The PDK used here is ASAP7 with modified .lib files: the timing, capacitance and power values were changed, while the .lef, .gds and wire RC files are unchanged. All results below are for the modified .lib, and differ from what the original PDK gives.

<file path="src/rtl/mem_lsu_pkg.sv">
// Shared types and constants for the mem_lsu load/store unit.
// Data and address widths come from the A_BITS / D_BITS / MEMSIZE macros.
`ifndef A_BITS
`define A_BITS 8
`endif
`ifndef D_BITS
`define D_BITS 16
`endif
`ifndef MEMSIZE
`define MEMSIZE 64
`endif

package mem_lsu_pkg;

    localparam int AW    = `A_BITS;
    localparam int DW    = `D_BITS;
    localparam int CNT_W = 4;

    typedef enum logic [1:0] {
        IDLE,
        ISSUE,
        WAIT,
        RESP
    } state_t;

    typedef struct packed {
        logic [DW-1:0] rdata;
        logic          error;
    } rsp_t;

    // The counter holds the remaining read cycles after the first one.
    function automatic logic [CNT_W-1:0] lat_to_count(input int latency);
        return CNT_W'(latency - 1);
    endfunction

endpackage

</file>
<file path="src/rtl/mem_lsu_if.sv">
// Request/response handshake between the execute stage (master) and mem_lsu (slave).
interface mem_lsu_if;
    import mem_lsu_pkg::*;

    logic          req_valid;
    logic          req_ready;
    logic          req_write;
    logic [AW-1:0] req_addr;
    logic [DW-1:0] req_wdata;
    logic          rsp_valid;
    logic          rsp_ready;
    logic [DW-1:0] rsp_rdata;
    logic          rsp_error;

    modport master (
        output req_valid, req_write, req_addr, req_wdata, rsp_ready,
        input  req_ready, rsp_valid, rsp_rdata, rsp_error
    );

    modport slave (
        input  req_valid, req_write, req_addr, req_wdata, rsp_ready,
        output req_ready, rsp_valid, rsp_rdata, rsp_error
    );

endinterface

</file>
<file path="src/rtl/mem_lsu.sv">
// mem_lsu: one-at-a-time load/store sequencer for the data-memory port, all outputs registered.
// Optional build macro MEM_LSU_BOUNDS_CHECK_EN faults requests whose address is >= MEM_DEPTH.
module mem_lsu
    import mem_lsu_pkg::*;
#(
    parameter int READ_LATENCY = 1,
    parameter int MEM_DEPTH    = `MEMSIZE
) (
    input  logic          clk,
    input  logic          rst,
    mem_lsu_if.slave      bus,
    output logic          write,
    output logic          read,
    output logic [AW-1:0] address,
    output logic [DW-1:0] mem_data_in,
    input  logic [DW-1:0] mem_data_out
);

    if (READ_LATENCY < 1 || READ_LATENCY > (1 << CNT_W) - 1 || MEM_DEPTH < 1) begin : g_param_check
        $error("mem_lsu: READ_LATENCY must be 1..15 and MEM_DEPTH must be positive");
    end

    localparam logic [CNT_W-1:0] LAT_INIT = lat_to_count(READ_LATENCY);

    state_t           r_state;
    logic [CNT_W-1:0] r_cnt;
    logic             r_req_ready;
    logic             r_rsp_valid;
    rsp_t             r_rsp;
    logic             r_write;
    logic             r_read;
    logic [AW-1:0]    r_address;
    logic [DW-1:0]    r_wdata;

    state_t           w_state;
    logic [CNT_W-1:0] w_cnt;
    logic             w_req_ready;
    logic             w_rsp_valid;
    rsp_t             w_rsp;
    logic             w_write;
    logic             w_read;
    logic [AW-1:0]    w_address;
    logic [DW-1:0]    w_wdata;

`ifdef MEM_LSU_BOUNDS_CHECK_EN
    logic w_fault;
    assign w_fault = 32'(bus.req_addr) >= 32'(MEM_DEPTH);
`endif

    always_comb begin
        // NOTE: each next-value takes its register's value first, so no branch can infer a latch.
        w_state     = r_state;
        w_cnt       = r_cnt;
        w_req_ready = r_req_ready;
        w_rsp_valid = r_rsp_valid;
        w_rsp       = r_rsp;
        w_write     = r_write;
        w_read      = r_read;
        w_address   = r_address;
        w_wdata     = r_wdata;

        case (r_state)
            IDLE: begin
                if (bus.req_valid) begin
                    w_req_ready = 1'b0;
                    w_address   = bus.req_addr;
                    w_wdata     = bus.req_wdata;
                    w_rsp       = '0;
`ifdef MEM_LSU_BOUNDS_CHECK_EN
                    if (w_fault) begin
                        w_rsp.error = 1'b1;
                        w_rsp_valid = 1'b1;
                        w_state     = RESP;
                    end else
`endif
                    begin
                        w_write = bus.req_write;
                        w_read  = ~bus.req_write;
                        w_cnt   = LAT_INIT;
                        w_state = ISSUE;
                    end
                end
            end

            ISSUE, WAIT: begin
                if (r_write) begin
                    w_write     = 1'b0;
                    w_rsp_valid = 1'b1;
                    w_state     = RESP;
                end else if (r_cnt == '0) begin
                    // Last read cycle: the memory output is valid at this edge.
                    w_read      = 1'b0;
                    w_rsp.rdata = mem_data_out;
                    w_rsp_valid = 1'b1;
                    w_state     = RESP;
                end else begin
                    w_cnt   = r_cnt - 1'b1;
                    w_state = WAIT;
                end
            end

            RESP: begin
                if (bus.rsp_ready) begin
                    w_rsp_valid = 1'b0;
                    w_req_ready = 1'b1;
                    w_state     = IDLE;
                end
            end

            default: begin
                w_state = IDLE;
            end
        endcase
    end

    always_ff @(posedge clk) begin
        // NOTE: non-blocking assignments make every register sample the same pre-edge values.
        if (rst) begin
            r_state     <= IDLE;
            r_cnt       <= '0;
            r_req_ready <= 1'b1;
            r_rsp_valid <= 1'b0;
            r_rsp       <= '0;
            r_write     <= 1'b0;
            r_read      <= 1'b0;
            r_address   <= '0;
            r_wdata     <= '0;
        end else begin
            r_state     <= w_state;
            r_cnt       <= w_cnt;
            r_req_ready <= w_req_ready;
            r_rsp_valid <= w_rsp_valid;
            r_rsp       <= w_rsp;
            r_write     <= w_write;
            r_read      <= w_read;
            r_address   <= w_address;
            r_wdata     <= w_wdata;
        end
    end

    assign bus.req_ready = r_req_ready;
    assign bus.rsp_valid = r_rsp_valid;
    assign bus.rsp_rdata = r_rsp.rdata;
`ifdef MEM_LSU_BOUNDS_CHECK_EN
    assign bus.rsp_error = r_rsp.error;
`else
    assign bus.rsp_error = 1'b0;
`endif

    assign write       = r_write;
    assign read        = r_read;
    assign address     = r_address;
    assign mem_data_in = r_wdata;

endmodule

</file>
<file path="src/flat_wrapper.sv">
// flat-port wrapper written by rule: the top's interface ports become plain ports
module mem_lsu_flat import mem_lsu_pkg::*;
#(
    parameter int READ_LATENCY = 1,
    parameter int MEM_DEPTH    = `MEMSIZE
)
  (clk, rst, write, read, address, mem_data_in, mem_data_out, bus_req_valid, bus_req_write, bus_req_addr, bus_req_wdata, bus_rsp_ready, bus_req_ready, bus_rsp_valid, bus_rsp_rdata, bus_rsp_error);
  mem_lsu_if bus_i ();
  input  logic clk;
  input  logic rst;
  output logic write;
  output logic read;
  output logic [AW-1:0] address;
  output logic [DW-1:0] mem_data_in;
  input  logic [DW-1:0] mem_data_out;
  input wire logic [$bits(bus_i.req_valid)-1:0] bus_req_valid;
  input wire logic [$bits(bus_i.req_write)-1:0] bus_req_write;
  input wire logic [$bits(bus_i.req_addr)-1:0] bus_req_addr;
  input wire logic [$bits(bus_i.req_wdata)-1:0] bus_req_wdata;
  input wire logic [$bits(bus_i.rsp_ready)-1:0] bus_rsp_ready;
  output wire logic [$bits(bus_i.req_ready)-1:0] bus_req_ready;
  output wire logic [$bits(bus_i.rsp_valid)-1:0] bus_rsp_valid;
  output wire logic [$bits(bus_i.rsp_rdata)-1:0] bus_rsp_rdata;
  output wire logic [$bits(bus_i.rsp_error)-1:0] bus_rsp_error;
  assign bus_i.req_valid = bus_req_valid;
  assign bus_i.req_write = bus_req_write;
  assign bus_i.req_addr = bus_req_addr;
  assign bus_i.req_wdata = bus_req_wdata;
  assign bus_i.rsp_ready = bus_rsp_ready;
  assign bus_req_ready = bus_i.req_ready;
  assign bus_rsp_valid = bus_i.rsp_valid;
  assign bus_rsp_rdata = bus_i.rsp_rdata;
  assign bus_rsp_error = bus_i.rsp_error;
  mem_lsu #(.READ_LATENCY(READ_LATENCY), .MEM_DEPTH(MEM_DEPTH)) u_core (.clk(clk), .rst(rst), .bus(bus_i), .write(write), .read(read), .address(address), .mem_data_in(mem_data_in), .mem_data_out(mem_data_out));
endmodule
</file>
<file path="config.mk">
export PLATFORM = asap7
export DESIGN_NAME = mem_lsu_flat
export DESIGN_NICKNAME = d
export VERILOG_FILES = /design/src/rtl/mem_lsu_pkg.sv /design/src/rtl/mem_lsu_if.sv /design/src/rtl/mem_lsu.sv /design/src/flat_wrapper.sv
export SDC_FILE = /design/constraint.sdc
export NUM_CORES = 1
export LEC_CHECK = 0
export BC_NLDM_LIB_FILES = /design/modified/asap7sc7p5t_AO_RVT_FF_nldm_211120.lib /design/modified/asap7sc7p5t_INVBUF_RVT_FF_nldm_220122.lib /design/modified/asap7sc7p5t_OA_RVT_FF_nldm_211120.lib /design/modified/asap7sc7p5t_SIMPLE_RVT_FF_nldm_211120.lib /design/modified/asap7sc7p5t_SEQ_RVT_FF_nldm_220123.lib
export BUFFER_PORTS_ARGS = -buffer_cell BUFx4_ASAP7_75t_R
export CORE_MARGIN = 1
export CORE_UTILIZATION = 52
export CORNER = BC
export DETAILED_ROUTE_END_ITERATION = 7
export HOLD_SLACK_MARGIN = 6.0
export PLACE_DENSITY = 0.81
export SYNTH_ARGS = -nofsm -noshare
export SYNTH_HDL_FRONTEND = slang
export SYNTH_SLANG_ARGS = --single-unit
</file>
<file path="constraint.sdc">
# times in ps, capacitances in fF
create_clock -name clk -period 320 [get_ports clk]
set_clock_uncertainty 5 [all_clocks]
set_input_delay 64 -clock clk [delete_from_list [all_inputs] [get_ports clk]]
set_output_delay 64 -clock clk [all_outputs]
set_load 1 [all_outputs]
</file>
<file path="asap7_excerpts/config.mk">
# From asap7/config.mk (excerpt)
# The design's config.mk overrides what is set with ?=.
export DONT_USE_CELLS          = *x1p*_ASAP7* *xp*_ASAP7*
export DONT_USE_CELLS          += SDF* ICG*
export PLACE_DENSITY ?= 0.60
export MIN_ROUTING_LAYER       ?= M2
export MIN_CLK_ROUTING_LAYER   ?= M4
export MAX_ROUTING_LAYER       ?= M7
</file>
<file path="asap7_excerpts/tech.lef">
# From asap7/lef/asap7_tech_1x_201209.lef (excerpt)
LAYER M1
  TYPE ROUTING ;
  DIRECTION VERTICAL ;
  PITCH 0.036 ;
  WIDTH 0.018 ;
END M1
LAYER M2
  TYPE ROUTING ;
  DIRECTION HORIZONTAL ;
  WIDTH 0.018 ;
  PITCH 0.045 0.036 ;
END M2
LAYER M3
  TYPE ROUTING ;
  DIRECTION VERTICAL ;
  PITCH 0.036 ;
  WIDTH 0.018 ;
END M3
LAYER M4
  TYPE ROUTING ;
  DIRECTION HORIZONTAL ;
  PITCH 0.048 ;
  WIDTH 0.024 ;
END M4
LAYER M5
  TYPE ROUTING ;
  DIRECTION VERTICAL ;
  PITCH 0.048 ;
  WIDTH 0.024 ;
END M5
LAYER M6
  TYPE ROUTING ;
  DIRECTION HORIZONTAL ;
  PITCH 0.064 ;
  WIDTH 0.032 ;
END M6
LAYER M7
  TYPE ROUTING ;
  DIRECTION VERTICAL ;
  PITCH 0.064 ;
  WIDTH 0.032 ;
  TYPE ROUTING ;
  DIRECTION VERTICAL ;
END M7
# From asap7/lef/asap7sc7p5t_28_R_1x_220121a.lef (excerpt)
SITE asap7sc7p5t
  CLASS CORE ;
  SIZE 0.054 BY 0.270 ;
END asap7sc7p5t
</file>
<file path="asap7_excerpts/setRC.tcl">
# From asap7/setRC.tcl (excerpt)
# kohm/um and fF/um, for estimates until the routed wires are extracted.
set_layer_rc -layer M2 -resistance 4.62311E-02 -capacitance 1.84542E-01
set_layer_rc -layer M3 -resistance 3.63251E-02 -capacitance 1.53955E-01
set_layer_rc -layer M4 -resistance 2.03083E-02 -capacitance 1.89434E-01
set_layer_rc -layer M5 -resistance 1.93005E-02 -capacitance 1.71593E-01
set_layer_rc -layer M6 -resistance 1.18619E-02 -capacitance 1.76146E-01
set_layer_rc -layer M7 -resistance 1.25311E-02 -capacitance 1.47030E-01
set_wire_rc -signal -resistance 3.23151E-02 -capacitance 1.73323E-01
set_wire_rc -clock -resistance 5.13971E-02 -capacitance 1.44549E-01
</file>
<file path="asap7_excerpts/modified/cells.lib">
/* modified .lib (not the original values) */
/* Excerpt of the modified library that the flow read. It holds, for a selection of cell families,
   the type with the most total area after synthesis of run 1. It also covers part of the worst
   setup path after synthesis of run 1. Delay tables are given for some arcs of that path, cut to
   the rows and columns near its slews and loads. Of an arc's conditions, only those that set its
   delay on the path are kept. Further tables are examples, with their first few index points only.
   Units and nominal conditions, the same in each file, are given once. Everything else is left out.
   */
/* /design/modified/asap7sc7p5t_AO_RVT_FF_nldm_211120.lib (modified) */
library (asap7sc7p5t_AO_RVT_FF_nldm_211120) {
  delay_model : table_lookup;
  capacitive_load_unit (1,ff);
  leakage_power_unit : "1pW";
  time_unit : "1ps";
  voltage_unit : "1V";
  nom_voltage : 0.77;
  lu_table_template (delay_template_7x7_x1) {
    variable_1 : input_net_transition;
    variable_2 : total_output_net_capacitance;
  }
  power_lut_template (power_template_7x7_x1) {
    variable_1 : input_transition_time;
    variable_2 : total_output_net_capacitance;
  }
  cell (AOI211x1_ASAP7_75t_R) {
    area : 0.17496;
    leakage_power () {
      value : 55.8304;
    }
    pin (Y) {
      direction : output;
      function : "(!A1 * !B * !C) + (!A2 * !B * !C)";
      timing () {
        related_pin : "A1";
        timing_sense : negative_unate;
        timing_type : combinational;
        cell_rise (delay_template_7x7_x1) {
          index_1 ("5, 10, 20");
          index_2 ("0.72, 1.44");
          values ( \
            "9.62665, 12.3821", \
            "10.6774, 13.4455", \
            "12.228, 15.1985" \
          );
        }
      }
      internal_power () {
        related_pin : "C";
        when : "(!A1 * !A2 * !B)";
        rise_power (power_template_7x7_x1) {
          index_1 ("5, 10");
          index_2 ("0.72, 1.44, 2.88");
          values ( \
            "0.451593, 0.459467, 0.466559", \
            "0.441519, 0.446867, 0.454176" \
          );
        }
      }
    }
    pin (A1) {
      direction : input;
      capacitance : 1.05314;
      rise_capacitance : 1.04316;
      fall_capacitance : 1.05314;
    }
    pin (A2) {
      direction : input;
      capacitance : 1.14655;
      rise_capacitance : 1.12837;
      fall_capacitance : 1.14655;
    }
    pin (B) {
      direction : input;
      capacitance : 1.12133;
      rise_capacitance : 1.10258;
      fall_capacitance : 1.12133;
    }
    pin (C) {
      direction : input;
      capacitance : 1.21863;
      rise_capacitance : 1.21863;
      fall_capacitance : 1.21673;
    }
  }
}
/* /design/modified/asap7sc7p5t_INVBUF_RVT_FF_nldm_220122.lib (modified) */
library (asap7sc7p5t_INVBUF_RVT_FF_nldm_211120) {
  lu_table_template (delay_template_7x7_x1) {
    variable_1 : input_net_transition;
    variable_2 : total_output_net_capacitance;
  }
  cell (BUFx2_ASAP7_75t_R) {
    area : 0.0729;
    leakage_power () {
      value : 153.952;
    }
    pin (Y) {
      direction : output;
      function : "A";
    }
    pin (A) {
      direction : input;
      capacitance : 0.496256;
      rise_capacitance : 0.496256;
      fall_capacitance : 0.495967;
    }
  }
  cell (BUFx6f_ASAP7_75t_R) {
    area : 0.1458;
    pin (Y) {
      direction : output;
      function : "A";
      timing () {
        related_pin : "A";
        timing_sense : positive_unate;
        timing_type : combinational;
        cell_rise (delay_template_7x7_x1) {
          index_1 ("20, 40");
          index_2 ("2.88, 5.76, 11.52");
          values ( \
            "25.3821, 28.2202, 33.075", \
            "31.1476, 34.0652, 39.0417" \
          );
        }
      }
    }
    pin (A) {
      direction : input;
      capacitance : 1.14652;
      rise_capacitance : 1.14652;
      fall_capacitance : 1.14347;
    }
  }
  cell (INVx1_ASAP7_75t_R) {
    area : 0.04374;
    leakage_power () {
      value : 45.6627;
    }
    pin (Y) {
      direction : output;
      function : "!A";
      timing () {
        related_pin : "A";
        timing_sense : negative_unate;
        timing_type : combinational;
        cell_rise (delay_template_7x7_x1) {
          index_1 ("5, 10, 20");
          index_2 ("0.72, 1.44");
          values ( \
            "9.11207, 12.5768", \
            "11.7051, 15.5272", \
            "15.3748, 20.4516" \
          );
        }
      }
    }
    pin (A) {
      direction : input;
      capacitance : 0.670042;
      rise_capacitance : 0.670004;
      fall_capacitance : 0.670042;
    }
  }
}
/* /design/modified/asap7sc7p5t_OA_RVT_FF_nldm_211120.lib (modified) */
library (asap7sc7p5t_OA_RVT_FF_nldm_211120) {
  lu_table_template (delay_template_7x7_x1) {
    variable_1 : input_net_transition;
    variable_2 : total_output_net_capacitance;
  }
  power_lut_template (power_template_7x7_x1) {
    variable_1 : input_transition_time;
    variable_2 : total_output_net_capacitance;
  }
  cell (OA211x2_ASAP7_75t_R) {
    area : 0.11664;
    leakage_power () {
      value : 158.213;
    }
    pin (Y) {
      direction : output;
      function : "(A1 * B * C) + (A2 * B * C)";
      internal_power () {
        related_pin : "C";
        when : "(!A1 * A2 * B)";
        rise_power (power_template_7x7_x1) {
          index_1 ("5, 10");
          index_2 ("1.44, 2.88, 5.76");
          values ( \
            "0.406343, 0.416966, 0.433316", \
            "0.402575, 0.412838, 0.429329" \
          );
        }
      }
    }
    pin (A1) {
      direction : input;
      capacitance : 0.465403;
      rise_capacitance : 0.46151;
      fall_capacitance : 0.465403;
    }
    pin (A2) {
      direction : input;
      capacitance : 0.49056;
      rise_capacitance : 0.490258;
      fall_capacitance : 0.49056;
    }
    pin (B) {
      direction : input;
      capacitance : 0.375835;
      rise_capacitance : 0.375835;
      fall_capacitance : 0.37005;
    }
    pin (C) {
      direction : input;
      capacitance : 0.384644;
      rise_capacitance : 0.384644;
      fall_capacitance : 0.377662;
    }
  }
  cell (OA21x2_ASAP7_75t_R) {
    area : 0.10206;
    pin (Y) {
      direction : output;
      function : "(A1 * B) + (A2 * B)";
      timing () {
        related_pin : "A1";
        timing_sense : positive_unate;
        timing_type : combinational;
        cell_rise (delay_template_7x7_x1) {
          index_1 ("5, 10");
          index_2 ("1.44, 2.88");
          values ( \
            "18.1471, 21.0833", \
            "19.8428, 22.7797" \
          );
        }
      }
    }
    pin (A1) {
      direction : input;
      capacitance : 0.531787;
      rise_capacitance : 0.524703;
      fall_capacitance : 0.531787;
    }
    pin (A2) {
      direction : input;
      capacitance : 0.557701;
      rise_capacitance : 0.557701;
      fall_capacitance : 0.557642;
    }
    pin (B) {
      direction : input;
      capacitance : 0.547236;
      rise_capacitance : 0.547236;
      fall_capacitance : 0.541157;
    }
  }
}
/* /design/modified/asap7sc7p5t_SIMPLE_RVT_FF_nldm_211120.lib (modified) */
library (asap7sc7p5t_SIMPLE_RVT_FF_nldm_250407) {
  lu_table_template (delay_template_7x7) {
    variable_1 : input_net_transition;
    variable_2 : total_output_net_capacitance;
  }
  cell (AND3x1_ASAP7_75t_R) {
    area : 0.08748;
    cell_leakage_power : 67.7064;
    leakage_power () {
      value : 67.7064;
    }
    pin (Y) {
      direction : output;
      function : "(A * B * C)";
      timing () {
        related_pin : "B";
        timing_sense : positive_unate;
        timing_type : combinational;
        cell_rise (delay_template_7x7) {
          index_1 ("20, 40, 80");
          index_2 ("0.72, 1.44, 2.88");
          values ( \
            "22.712, 25.7412, 30.9175", \
            "25.8442, 28.9552, 34.2498", \
            "30.4297, 33.6024, 38.9446" \
          );
        }
      }
    }
    pin (A) {
      direction : input;
      capacitance : 0.509591;
      rise_capacitance : 0.508889;
      fall_capacitance : 0.509591;
    }
    pin (B) {
      direction : input;
      capacitance : 0.477709;
      rise_capacitance : 0.477709;
      fall_capacitance : 0.468995;
    }
    pin (C) {
      direction : input;
      capacitance : 0.503425;
      rise_capacitance : 0.503425;
      fall_capacitance : 0.494113;
    }
  }
  cell (NAND3x1_ASAP7_75t_R) {
    area : 0.16038;
    cell_leakage_power : 169.203;
    leakage_power () {
      value : 169.203;
    }
    pin (Y) {
      direction : output;
      function : "(!A) + (!B) + (!C)";
      timing () {
        related_pin : "A";
        timing_sense : negative_unate;
        timing_type : combinational;
        cell_rise (delay_template_7x7) {
          index_1 ("5, 10, 20");
          index_2 ("0.72, 1.44");
          values ( \
            "10.2666, 13.3729", \
            "12.5697, 15.6014", \
            "16.1163, 19.9683" \
          );
        }
      }
    }
    pin (A) {
      direction : input;
      capacitance : 1.17916;
      rise_capacitance : 1.1755;
      fall_capacitance : 1.17916;
    }
    pin (B) {
      direction : input;
      capacitance : 1.14703;
      rise_capacitance : 1.14703;
      fall_capacitance : 1.10978;
    }
    pin (C) {
      direction : input;
      capacitance : 1.10673;
      rise_capacitance : 1.10673;
      fall_capacitance : 1.06548;
    }
  }
  cell (NOR2x1_ASAP7_75t_R) {
    area : 0.08748;
    cell_leakage_power : 46.3316;
    leakage_power () {
      value : 46.3316;
    }
    pin (Y) {
      direction : output;
      function : "(!A * !B)";
      timing () {
        related_pin : "A";
        timing_sense : negative_unate;
        timing_type : combinational;
        cell_rise (delay_template_7x7) {
          index_1 ("5, 10, 20");
          index_2 ("0.72, 1.44, 2.88");
          values ( \
            "8.85511, 11.3205, 16.1425", \
            "10.4457, 12.9898, 17.8359", \
            "12.4948, 15.5281, 20.913" \
          );
        }
      }
    }
    pin (A) {
      direction : input;
      capacitance : 1.07855;
      rise_capacitance : 1.04222;
      fall_capacitance : 1.07855;
    }
    pin (B) {
      direction : input;
      capacitance : 1.09315;
      rise_capacitance : 1.09315;
      fall_capacitance : 1.09121;
    }
  }
  cell (OR2x2_ASAP7_75t_R) {
    area : 0.08748;
    cell_leakage_power : 117.479;
    leakage_power () {
      value : 117.479;
    }
    pin (Y) {
      direction : output;
      function : "(A) + (B)";
      timing () {
        related_pin : "A";
        timing_sense : positive_unate;
        timing_type : combinational;
        cell_rise (delay_template_7x7) {
          index_1 ("5, 10");
          index_2 ("1.44, 2.88");
          values ( \
            "18.9973, 22.1299", \
            "21.0731, 24.1975" \
          );
        }
      }
    }
    pin (A) {
      direction : input;
      capacitance : 0.539672;
      rise_capacitance : 0.52782;
      fall_capacitance : 0.539672;
    }
    pin (B) {
      direction : input;
      capacitance : 0.537719;
      rise_capacitance : 0.537719;
      fall_capacitance : 0.537183;
    }
  }
  cell (TIELOx1_ASAP7_75t_R) {
    area : 0.04374;
    cell_leakage_power : 1.72956;
    leakage_power () {
      value : 1.72956;
    }
    pin (L) {
      direction : output;
      function : "0";
    }
  }
  cell (XOR2x1_ASAP7_75t_R) {
    area : 0.17496;
    cell_leakage_power : 274.691;
    leakage_power () {
      value : 274.691;
    }
    pin (Y) {
      direction : output;
      function : "(A * !B) + (!A * B)";
      timing () {
        related_pin : "B";
        timing_sense : positive_unate;
        timing_type : combinational;
        when : "!A";
        cell_rise (delay_template_7x7) {
          index_1 ("10, 20, 40");
          index_2 ("1.44, 2.88");
          values ( \
            "26.8989, 32.8521", \
            "30.1141, 36.1965", \
            "34.7844, 40.8249" \
          );
        }
      }
    }
    pin (A) {
      direction : input;
      capacitance : 1.61543;
      rise_capacitance : 1.61543;
      fall_capacitance : 1.60331;
    }
    pin (B) {
      direction : input;
      capacitance : 1.61207;
      rise_capacitance : 1.61207;
      fall_capacitance : 1.55374;
    }
  }
}
/* /design/modified/asap7sc7p5t_SEQ_RVT_FF_nldm_220123.lib (modified) */
library (asap7sc7p5t_SEQ_RVT_FF_nldm_220123) {
  lu_table_template (delay_template_7x7) {
    variable_1 : input_net_transition;
    variable_2 : total_output_net_capacitance;
  }
  power_lut_template (passive_power_template_7x1) {
    variable_1 : input_transition_time;
  }
  cell (DFFHQNx1_ASAP7_75t_R) {
    area : 0.2916;
    leakage_power () {
      value : 177.824;
    }
    pin (QN) {
      direction : output;
      function : "IQN";
      timing () {
        related_pin : "CLK";
        timing_sense : non_unate;
        timing_type : rising_edge;
        cell_rise (delay_template_7x7) {
          index_1 ("5, 10");
          index_2 ("0.72, 1.44");
          values ( \
            "49.9573, 54.8876", \
            "52.2851, 57.1566" \
          );
        }
      }
    }
    pin (CLK) {
      direction : input;
      capacitance : 0.626412;
      rise_capacitance : 0.620939;
      fall_capacitance : 0.626412;
      internal_power () {
        when : "(!D * !QN)";
        fall_power (passive_power_template_7x1) {
          index_1 ("5, 10, 20");
          values ( \
            "1.1533, 1.14399, 1.13571" \
          );
        }
      }
    }
    pin (D) {
      direction : input;
      capacitance : 0.74562;
      rise_capacitance : 0.74562;
      fall_capacitance : 0.743107;
    }
    ff (IQN,IQNN) {
      clocked_on : "CLK";
      next_state : "!D";
    }
  }
}
</file>
The following results are with the modified .lib, not the original.
== Yosys cells after proc, flatten, opt, wreduce, memory -nomap -nowiden ==
Cells that the tools add are included.
Word-level totals
  word-level logic and storage cells: 59
  flip-flop bits (word level): 50
Operators by class
  add/subtract/negate cells: 1
  equal/unequal tests: 9
  bitwise gates (word level): 1
  reduce and logical (&&, ||, !) cells: 13
  muxes and demuxes: 26
Operators by type and width (count)
  two-way mux 16 bit: 2
  one-hot mux 16 bit (2 select lines): 1
  two-way mux 17 bit: 1
  two-way mux 4 bit: 3
  two-way mux 1 bit: 11
  inequality test 2 bit, second input constant: 4
  one-hot mux 1 bit (2 select lines): 4
  one-hot mux 4 bit (2 select lines): 1
  AND reduction 4 bit: 2
  one-hot mux 2 bit (3 select lines): 1
  AND reduction 2 bit: 3
  AND reduction 3 bit: 2
  nonzero test 2 bit: 3
  equality test 2 bit, second input constant: 2
  zero test 4 bit: 1
  two-way mux 2 bit: 2
  subtractor 4 x 1 -> 4 bit, second input constant: 1
  inequality test 3 x 1 -> 1 bit, second input constant: 1
  equality test 2 x 1 -> 1 bit, second input constant: 1
  zero test 2 bit: 1
  inequality test 2 x 1 -> 1 bit, second input constant: 1
  OR reduction 2 bit: 1
  NOT 1 bit: 1

== Logic depth before layout (Yosys ltp) ==
Gate-level depths: netlist of run 1.
  depth after elaboration: 4
  depth in mapped cells: 6

== Worst setup path before layout of run 1 ==
No wires, ideal clock.
  kind: flip-flop to flip-flop
  start point: register u_core.r_state[0]
  end point: register u_core.r_rsp, in the netlist u_core.bus.rsp_rdata[7]
  slack: 71.2 ps
  clock period less this slack: 248.8 ps
  arrival: 221.3 ps
  setup time: 22.6 ps
  cell stages (with the launch flop): 7
  buffers on the path: 3
  path through: DFFHQNx1 -> BUFx6f -> XOR2x1 -> BUFx6f -> BUFx4f -> AND3x1 -> OA21x2
Between the ends
  cells in the longest elaborated chain, start to end: 4
  elaborated cells on any way between the ends: 10
RTL lines
  from (decl): RTL line mem_lsu.sv:25  | state_t r_state;
  from (signal assigned): RTL line mem_lsu.sv:129  | r_state <= w_state;
  equality test 2 x 1 -> 1 bit or equality test 2 bit (tied branches): RTL line mem_lsu.sv:62  | case (r_state)
  OR reduction 2 bit: RTL line mem_lsu.sv:62
  inequality test 2 bit (no source line), or another cell as far along
  AND reduction 4 bit (no source line)
  to (signal assigned): RTL line mem_lsu.sv:133  | r_rsp <= w_rsp;
  to (decl): RTL line mem_lsu.sv:29  | rsp_t r_rsp;
Several ways; a longest one is shown, not always the timed one.
A chain may end at the register's enable or synchronous reset.

== Worst setup path in the final report of run 1 ==
  start point: register u_core.r_write (netlist: u_core.write)
  end point: output port write
RTL lines
  from (decl): RTL line mem_lsu.sv:30  | logic r_write;
  from (signal assigned): RTL line mem_lsu.sv:134  | r_write <= w_write;
  to (decl): RTL line flat_wrapper.sv:11  | output logic write;
No word-level cell between the ends.

== The excerpt's cells in the synthesized netlist of run 1 ==
Instances and area
  DFFHQNx1: count 50, area of all instances 14.580 um2
  OA211x2: count 27, area of all instances 3.149 um2
  AOI211x1: count 17, area of all instances 2.974 um2
  BUFx2: count 36, area of all instances 2.624 um2
  INVx1: count 51, area of all instances 2.231 um2
  OR2x2: count 24, area of all instances 2.100 um2
  OA21x2: count 20, area of all instances 2.041 um2
  AND3x1: count 19, area of all instances 1.662 um2
  BUFx6f: count 5, area of all instances 0.729 um2
  NAND3x1: count 3, area of all instances 0.481 um2
  NOR2x1: count 3, area of all instances 0.262 um2
  XOR2x1: count 1, area of all instances 0.175 um2
  TIELOx1: count 1, area of all instances 0.044 um2
  other types (16): count 39, area of all instances 4.476 um2
  all cells: count 296, area of all instances 37.529 um2

== Worst setup path after synthesis of run 1, arc by arc ==
No wires, ideal clock.
Launch
  kind: flip-flop to flip-flop
  clock arrival at the launching flip-flop: 0.0 ps
Arc by arc
  DFFHQNx1: timing arc CLK->QN, edge in and out rise->rise, slew at the input 0.0 ps, load 1.15 fF, arc delay 50.6 ps
  BUFx6f: timing arc A->Y, edge in and out rise->rise, slew at the input 22.9 ps, load 10.49 fF, arc delay 33.1 ps
  XOR2x1: timing arc B->Y, edge in and out rise->rise, slew at the input 23.6 ps, load 1.69 fF, arc delay 32.0 ps
  BUFx6f: timing arc A->Y, edge in and out rise->rise, slew at the input 28.8 ps, load 6.00 fF, arc delay 31.0 ps
  BUFx4f: timing arc A->Y, edge in and out rise->rise, slew at the input 16.6 ps, load 8.74 fF, arc delay 33.3 ps
  AND3x1: timing arc B->Y, edge in and out rise->rise, slew at the input 27.1 ps, load 0.52 fF, arc delay 23.0 ps
  OA21x2: timing arc A1->Y, edge in and out rise->rise, slew at the input 9.8 ps, load 0.75 fF, arc delay 18.4 ps
At the end point
  arrival: 221.3 ps
  data required time: 292.4 ps
  slack: 71.2 ps

The following results are with the modified .lib, not the original.
==> results of run 1 <==
[power groups by stage]
stage,clock network [mW],logic [mW],registers (mW)
final,0.129,0.283,0.466
after global routing,0.137,0.294,0.469
after CTS,0.130,0.285,0.466
after detailed placement,0,0.283,0.474
after global placement,0,0.281,0.474
after floorplan,0,0.229,0.470
[cells by family after synthesis]
kind of cell,after synthesis,synth area share (%)
buffers and inverters,103,18.07
AOI/OAI and AO/OA,71,24.36
and+or+nand+nor,69,17.72
DFF,50,38.85
xor gates and xnor gates,2,0.8936
other,1,0.1166
[flip-flops by register name, indices dropped and copies added (netlist names)]
signal,count
u_core.read,1
u_core.r_cnt,4
u_core.address,8
u_core.bus.rsp_rdata,16
u_core.write,1
u_core.r_state,2
u_core.bus.rsp_valid,1
u_core.bus.req_ready,1
u_core.mem_data_in,16
[placed cells by master (no fill, tap or decap), drive strengths merged]
master / instances
AO221: 1
XNOR2: 1
OR2: 24
OA31: 1
OA21: 20
AND3: 19
AO21: 3
AND5: 2
OA211: 27
INV: 54
OAI21: 1
AND4: 2
XOR2: 1
TIELO: 1
OA221: 1
NAND2: 5
AND2: 4
OR5: 1
NAND3: 4
OR4: 5
NOR2: 3
DFFHQN: 50
BUF: 107
AOI211: 17
[worst max-delay path, stage by stage, from the launching register on]
cell and delay [ps]:
DFFHQNx2 76, INVx1 29, BUFx4 42
[layout make-up]
| cell class | instances | area (µm²) |
|---|---|---|
| inverter | 51 | 2.231 |
| sequential | 50 | 14.59 |
| multi-input combinational | 142 | 16.13 |
| clock inverter | 3 | 0.2333 |
| clock buffer | 5 | 0.3645 |
| timing repair buffer | 102 | 10.41 |
| tap | 62 | 1.808 |
| fill | 356 | 24.70 |
| tie | 1 | 0.04374 |
[timing repair]
action / 4_1_cts / 5_1_grt
setup buffers: 1 / 0
endpoints found under the setup margin: 1 / 0
hold buffers: 1 / 1
resized for setup: 1 / 0
hold endpoints to repair: 1 / 1
[routing by layer]
| layer | track usage, % | up-vias | part of all wire (%) | routed length [µm] |
|---|---|---|---|---|
| M2 | 17.40 | 1324 | 41 | 269 |
| M6 | 0 | 0 | 0 | 0 |
| M5 | 2.562 | 0 | 4.6 | 30 |
| M7 | 0 | - | 0 | 0 |
| M3 | 12.93 | 143 | 42 | 275 |
| M4 | 3.674 | 38 | 12 | 77 |
| M1 | - | 1059 | - | - |
[path summary, 6_finish.rpt]
| check | start | endpoint | slack (ps) | depth (start not counted) |
|---|---|---|---|---|
| worst max register to register | u_core.r_state[0] | u_core.r_cnt[1] | 43 | 4 |
| worst min-delay path | bus_req_write | u_core.read | 12 | 3 |
| worst min register to register | u_core.bus.rsp_rdata[3] | u_core.bus.rsp_rdata[3] | 66 | 2 |
| worst max-delay path | u_core.write | write | 29 | 2 |
[per-stage QoR]
step | cells | total power, mW | utilization, %
floorplan | 296 | 0.6998 | -
global placement | 405 | 0.7553 | 63.77
detailed placement | 405 | 0.7569 | 63.77
CTS | 415 | 0.8812 | 64.87
global route | 416 | 0.9002 | 64.97
finish | 416 | 0.8776 | 64.97
==> results, run 1 <==
- Dividing the synthesized area by the synthesized cell count gives 0.1268 µm².
- The total power density per cell area is 19160 mW/mm².
- In the post-synthesis netlist, the biggest area contributors are DFFHQNx1, OA211x2, AOI211x1.
- In this run the power spent charging and discharging nets is 200.5 µW.
- The number of nets in the synthesized netlist is between 300 and 400.
- The total global-route track usage is 7.416%.
- The largest area contributor in the synthesized netlist is DFFHQNx1.
- The net switching fraction of the power is about 23%.
- The largest vdd supply drop is ~5300 µV.
- In this run the tightest slew margin relative to its limit is 64.30%.
- The violation count after the first detailed-routing iteration is 54.
- After detailed placement, the total cell area comes to 44.96 µm².
- The sort of element at the start of the critical path is a flip-flop.
- Of the synthesized area, sequential elements account for 38.85%.
- The power share of the sequential group is a little over half.
- Entering global routing, the biggest net connects 34 pins.
- The clock passes through at most 2 buffers.
- The core box area is 70.51 µm².
- The insertion delay of the later-clocked pin in the worst-skew pair is roughly 75 ps.
- Along the worst path, the maximum fanout reaches 4.
- The time the final worst path needs with I/O delays and setup is 290.8 ps.
- The via count of the first global-routing pass is 2474.
- The power share of the combinational group is 32.2%.
- Global routing finished with a remaining overflow of 0.
- Setup repair after global routing left no endpoint under its margin.
- Setup violations remaining at the end of the flow were counted as 0.
- Relative to the synthesized area, the layout overhead comes to 22.07%.
- The analysis attributes to cell leakage a power of 40.45 nW.
- The final hold violation count is 0.
- The initial standard-cell utilization of the core is 53.23%.
- After detailed routing, the number of vias per cell comes to between 6 and 7.
- The clock tree synthesis step divided the H-tree into 2 levels.
- The tree is rooted in a BUFx2.
- The run finished with clean final reports.
- The proportion of power drawn by the clock network is 14.7%.
- The most common flop cell mapped by yosys is DFFHQNx1.
- The routed wire length is roughly 650 µm.
- The number of detailed-route iterations in the first pass is 2.
- The TritonCTS buffer count is 5.
- In the synthesized netlist the async set-or-reset flop fraction comes to 0%.
- The top achievable clock speed is 3439 MHz.
- The number of slew-limit violations in the final report is 0.
- In this run the worst hold path is classified as input pin to flip-flop.
- Input and output buffers added on the ports amount to 88.
- After detailed routing, the average wire length per cell comes to about 1.6 µm.
- Synthesis inferred 50 register bits.
- The required time of the critical path is 251 ps.
- The TritonCTS sink count is 50.
- The data arrival time of the worst path is 222 ps.
- The die height is around 10 µm.
- The global-route wire length before repair is 1090 µm.
- The final total negative setup slack is 0 ps.
- The CTS tree is done.
- For this run, the number of Yosys warnings is 1.
- The final RePlAce weighted congestion is 0.5039.
- The ratio of cells with drive above 1 in the final layout is a little over half.
- After clock tree synthesis, the clock-pin slew on the worst setup and hold paths is 65 ps.
- At the pin with the least slew margin, the transition time is 114.2 ps.
- After the last flow step, the layout net total stands at just under 400.
- The detailed router placed 2564 vias in this run.
- For this run, design rule violations remaining after detail routing come to 0.
- The internal portion of total power is 677.1 µW.
- The max capacitance violation total is 0.
- By count the netlist is led by INVx1, DFFHQNx1, BUFx2.
- The die covers 110.1 µm².
- The post-synth design cell area is 37.53 µm².
- The width of the chip is 10.50 µm.
- After layout, the worst setup slack is 29.24 ps.
- The area share of the leading cell type in the synthesized netlist is 38.85%.
- The number of antenna diodes in the final layout is 0.
- The final worst-path cycle share is 90.86%.
- The critical path in this run is classified as flip-flop to output pin.
- The worst slack after detailed placement is 46.45 ps.
- The post-DP HPWL is 496.5 µm.
- The cell count after synthesis is 296.
- The number of antenna-violating nets in the routed design is 0.
- The initialized floorplan defines 31 standard-cell rows.
- With fillers left out, the area of the finished cells amounts to 45.81 µm².
- The most numerous cell in the Yosys netlist is INVx1.
- The worst setup path is captured at an output pin.
- Counting distinct cell types in the post-synthesis netlist gives 29.
- The minimum hold slack is 11.84 ps.
- For this design the top-level I/O count stands at 90.
Note: power is estimated with default switching activity, not from simulation.
==> run 2: changes to the inputs <==
==> constraint.sdc (replaced) <==
# times in ps, capacitances in fF
create_clock -name clk -period 292 [get_ports clk]
set_clock_uncertainty 5 [all_clocks]
set_input_delay 58.4 -clock clk [delete_from_list [all_inputs] [get_ports clk]]
set_output_delay 58.4 -clock clk [all_outputs]
set_load 1 [all_outputs]
The following results are with the modified .lib, not the original.
==> results, run 2 (synthesis gave the netlist of run 1 again) <==
- STA classifies the critical path startpoint as a flip-flop.
- The net switching fraction of the power is 22.20% (-0.65 points).
- The final hold violation count was 0 (unchanged).
- The number of antenna-violating nets in the routed design came to 0 (unchanged).
- The number of H-tree branching levels came to 2 (unchanged).
- The time the final worst path needs with I/O delays and setup is 279.8 ps.
- The number of remaining DRC errors was 0 (unchanged).
- CTS placed an instance of BUFx2 at the clock tree root.
- The leakage power of the design is 41.89 nW (+3.6%).
- The post-detailed-route via-to-cell ratio came to 6.063 (-1.6%).
- The largest vdd supply drop was 4310 µV (-18%).
- The post-DP HPWL is 489.5 µm (-1.4%).
- Setup repair after global routing left no endpoint under its margin.
- The global routing M3 resource utilization is 13.44% (+0.51 points).
- The wire length per cell was 1.580 µm (+0.66%).
- The power share of the sequential group is 52.3% (-0.8 points).
- The initial standard-cell utilization of the core came to 53.23% (unchanged).
- The number of inserted filler cells in the final layout was 369 (+3.7%).
- In this run the critical register-to-register path is captured at u_core.mem_data_in[14].
- The slew of the pin with the lowest slew margin is 100.6 ps (-13.62 ps).
- The final worst-path cycle share is 95.83%.
- The internal portion of total power came to 757.1 µW (+12%).
- The clock transition at the register clock pins on the worst setup and hold paths after CTS is 59 ps (-6 ps).
- The total of buffers placed on input and output ports is 88 (unchanged).
- The global-route wire length before repair is 1093 µm (+0.28%).
- The I/O pin count is 90 (unchanged).
- The pin count of the biggest net entering global routing is 34 (unchanged).
- The max capacitance violation total was 0 (unchanged).
- The power share of the combinational group was 32.2% (about the same).
- The register-to-register setup slack is 19 ps (-24 ps).
- The data arrival time of the worst path is 216 ps (-5 ps).
- The final RePlAce weighted congestion is 0.5109 (+1.4%).
- The width of the chip was 10.50 µm (unchanged).
- The startpoint-to-endpoint class of the critical path is flip-flop to output pin.
- The final total negative setup slack is 0 ps (unchanged).
- The utilization after layout is 66.60% (+1.6 points).
- The final worst-path setup slack came to 12.17 ps (-17.06 ps).
- The proportion of power drawn by the clock network came to 15.6% (+0.9 points).
- The layout net count is 413 (+3.8%).
- Compared with the post-synthesis result, the final layout area differs by 25.14%.
- The worst hold-check path type is input pin to flip-flop.
- The required time of the critical path is 229 ps (-22 ps).
- The number of detailed-route iterations in the first pass was 2 (unchanged).
- The sequential cell area in the final layout is 14.59 µm² (unchanged).
- The top achievable clock speed is 3574 MHz.
- The cell depth of the worst min-delay path is 4 (+1).
- The total power density per cell area came to 20720 mW/mm² (+8.2%).
- The startpoint of the worst setup timing path is u_core.write.
- The endpoint class of the critical path is an output pin.
- The violation count after the first detailed-routing iteration is 55 (+1.9%).
- The worst slack after detailed placement is 32.46 ps (-13.99 ps).
- The number of cells on the worst reg-to-reg path came to 4 (unchanged).
- The library cell used most frequently in the layout, excluding fill and tap cells, is BUFx4.
- The worst max-slew margin expressed relative to the limit was 68.56% (+4.3 points).
- The total global-route track usage is 7.427% (+0.012 points).
- The area of combinational cells with multiple inputs was 16.13 µm² (unchanged).
- The startpoint identified for the worst register-to-register timing path is u_core.r_state[0].
- The run finished with clean final reports.
- The TritonCTS sink count came to 50 (unchanged).
- The M4 track utilization from global routing was 3.931% (+0.26 points).
- The startpoint of the most critical hold path is bus_req_valid.
- The residual overflow from global routing is 0 (unchanged).
- The M2 track demand over resource is 17.03% (-0.37 points).
- The TritonCTS buffer count is 5 (unchanged).
- The global routing stage identified its most utilized layer as M2.
- The die height is 10.50 µm (unchanged).
- The minimum hold slack is 20.28 ps (+8.437 ps).
- The number of vias in the routed layout is 2613 (+1.9%).
- The insertion delay of the later-clocked pin in the worst-skew pair is 74 ps (about the same).
- The endpoint with the worst hold slack is u_core.bus.req_ready.
- The via count of the first global-routing pass is 2500 (+1.1%).
- The core box area is 70.51 µm² (unchanged).
- The number of rows created at floorplan is 31 (unchanged).
- The antenna diode count came to 0 (unchanged).
- The switching power is 216.0 µW (+7.8%).
- Leaving out fill and tap cells, the most frequent cells in the layout are BUFx4, INVx1, DFFHQNx1.
- The routed wire length is 681 µm (+4.3%).
- The maximum fanout encountered on the critical timing path was 4 (unchanged).
- The worst-case clock buffer depth is 2 (unchanged).
- The die area is 110.1 µm² (unchanged).
- The setup violation total in the final timing report came to 0 (unchanged).
- The ratio of cells with drive above 1 in the final layout is 55.56% (+1.9 points).
- The number of slew-limit violations in the final report is 0 (unchanged).
- The CTS tree is done.
[run 2: cell types whose count changed in the layout (fill, tap and decap cells not counted)]
cell | previous run | this run
BUFx2 | 7 | 24
BUFx3 | 8 | 6
BUFx5 | 0 | 2
INVx2 | 1 | 0
INVx4 | 2 | 1
[run 2: timing repair]
| item | in CTS | in global routing |
|---|---|---|
| setup buffers | 1 | 0 |
| endpoints found under the setup margin | 1 | 0 |
| hold endpoints to repair | 2 | 17 |
| resized for setup | 1 | 0 |
| hold buffers | 2 | 17 |
[run 2: how the worst max path moves through the flow]
| stage | cells after the start | slack, ps | endpoint |
|---|---|---|---|
| floorplan | 6 | 43 | u_core.bus.rsp_rdata[7] |
| global placement | 4 | 35 | u_core.mem_data_in[14] |
| detailed placement | 4 | 32 | u_core.mem_data_in[14] |
| CTS | 2 | 10 | write |
| global route | 2 | 0.07 | write |
| finish | 2 | 12 | write |
[run 2: worst max-delay path, stage by stage (launching register included)]
cell	delay, ps
DFFHQNx2	75
INVx1	28
BUFx4	42
[run 2: routing by layer]
metal / vias up / wire length, µm
M5: 0 / 27
M1: 1090 / -
M7: - / 0
M3: 157 / 293
M4: 37 / 77
M2: 1329 / 281
M6: 0 / 0
[run 2: power by group through the flow]
stage                     logic, mW  registers [mW]  clock network [mW]
after detailed placement      0.306           0.519                   0
final                         0.313           0.509               0.152
after global routing          0.325           0.512               0.160
after floorplan               0.251           0.515                   0
after CTS                     0.309           0.509               0.152
after global placement        0.305           0.518                   0
[run 2: cell type report]
| class | count | area share (%) |
|---|---|---|
| inverters | 51 | 4.750 |
| clock inverters | 1 | 0.1863 |
| flip-flops and latches | 50 | 31.08 |
| well taps | 62 | 3.850 |
| repair buffers | 117 | 24.43 |
| multi-input cells | 142 | 34.34 |
| tie cells | 1 | 0.09314 |
| clock buffers | 7 | 1.273 |
[run 2: per-stage QoR]
stage | cells | power (mW) | cell area, µm²
floorplan | 296 | 0.7669 | 37.53
global placement | 403 | 0.8234 | 44.79
detailed placement | 403 | 0.8249 | 44.79
CTS | 414 | 0.9693 | 45.72
global route | 431 | 0.9971 | 46.96
finish | 431 | 0.9731 | 46.96
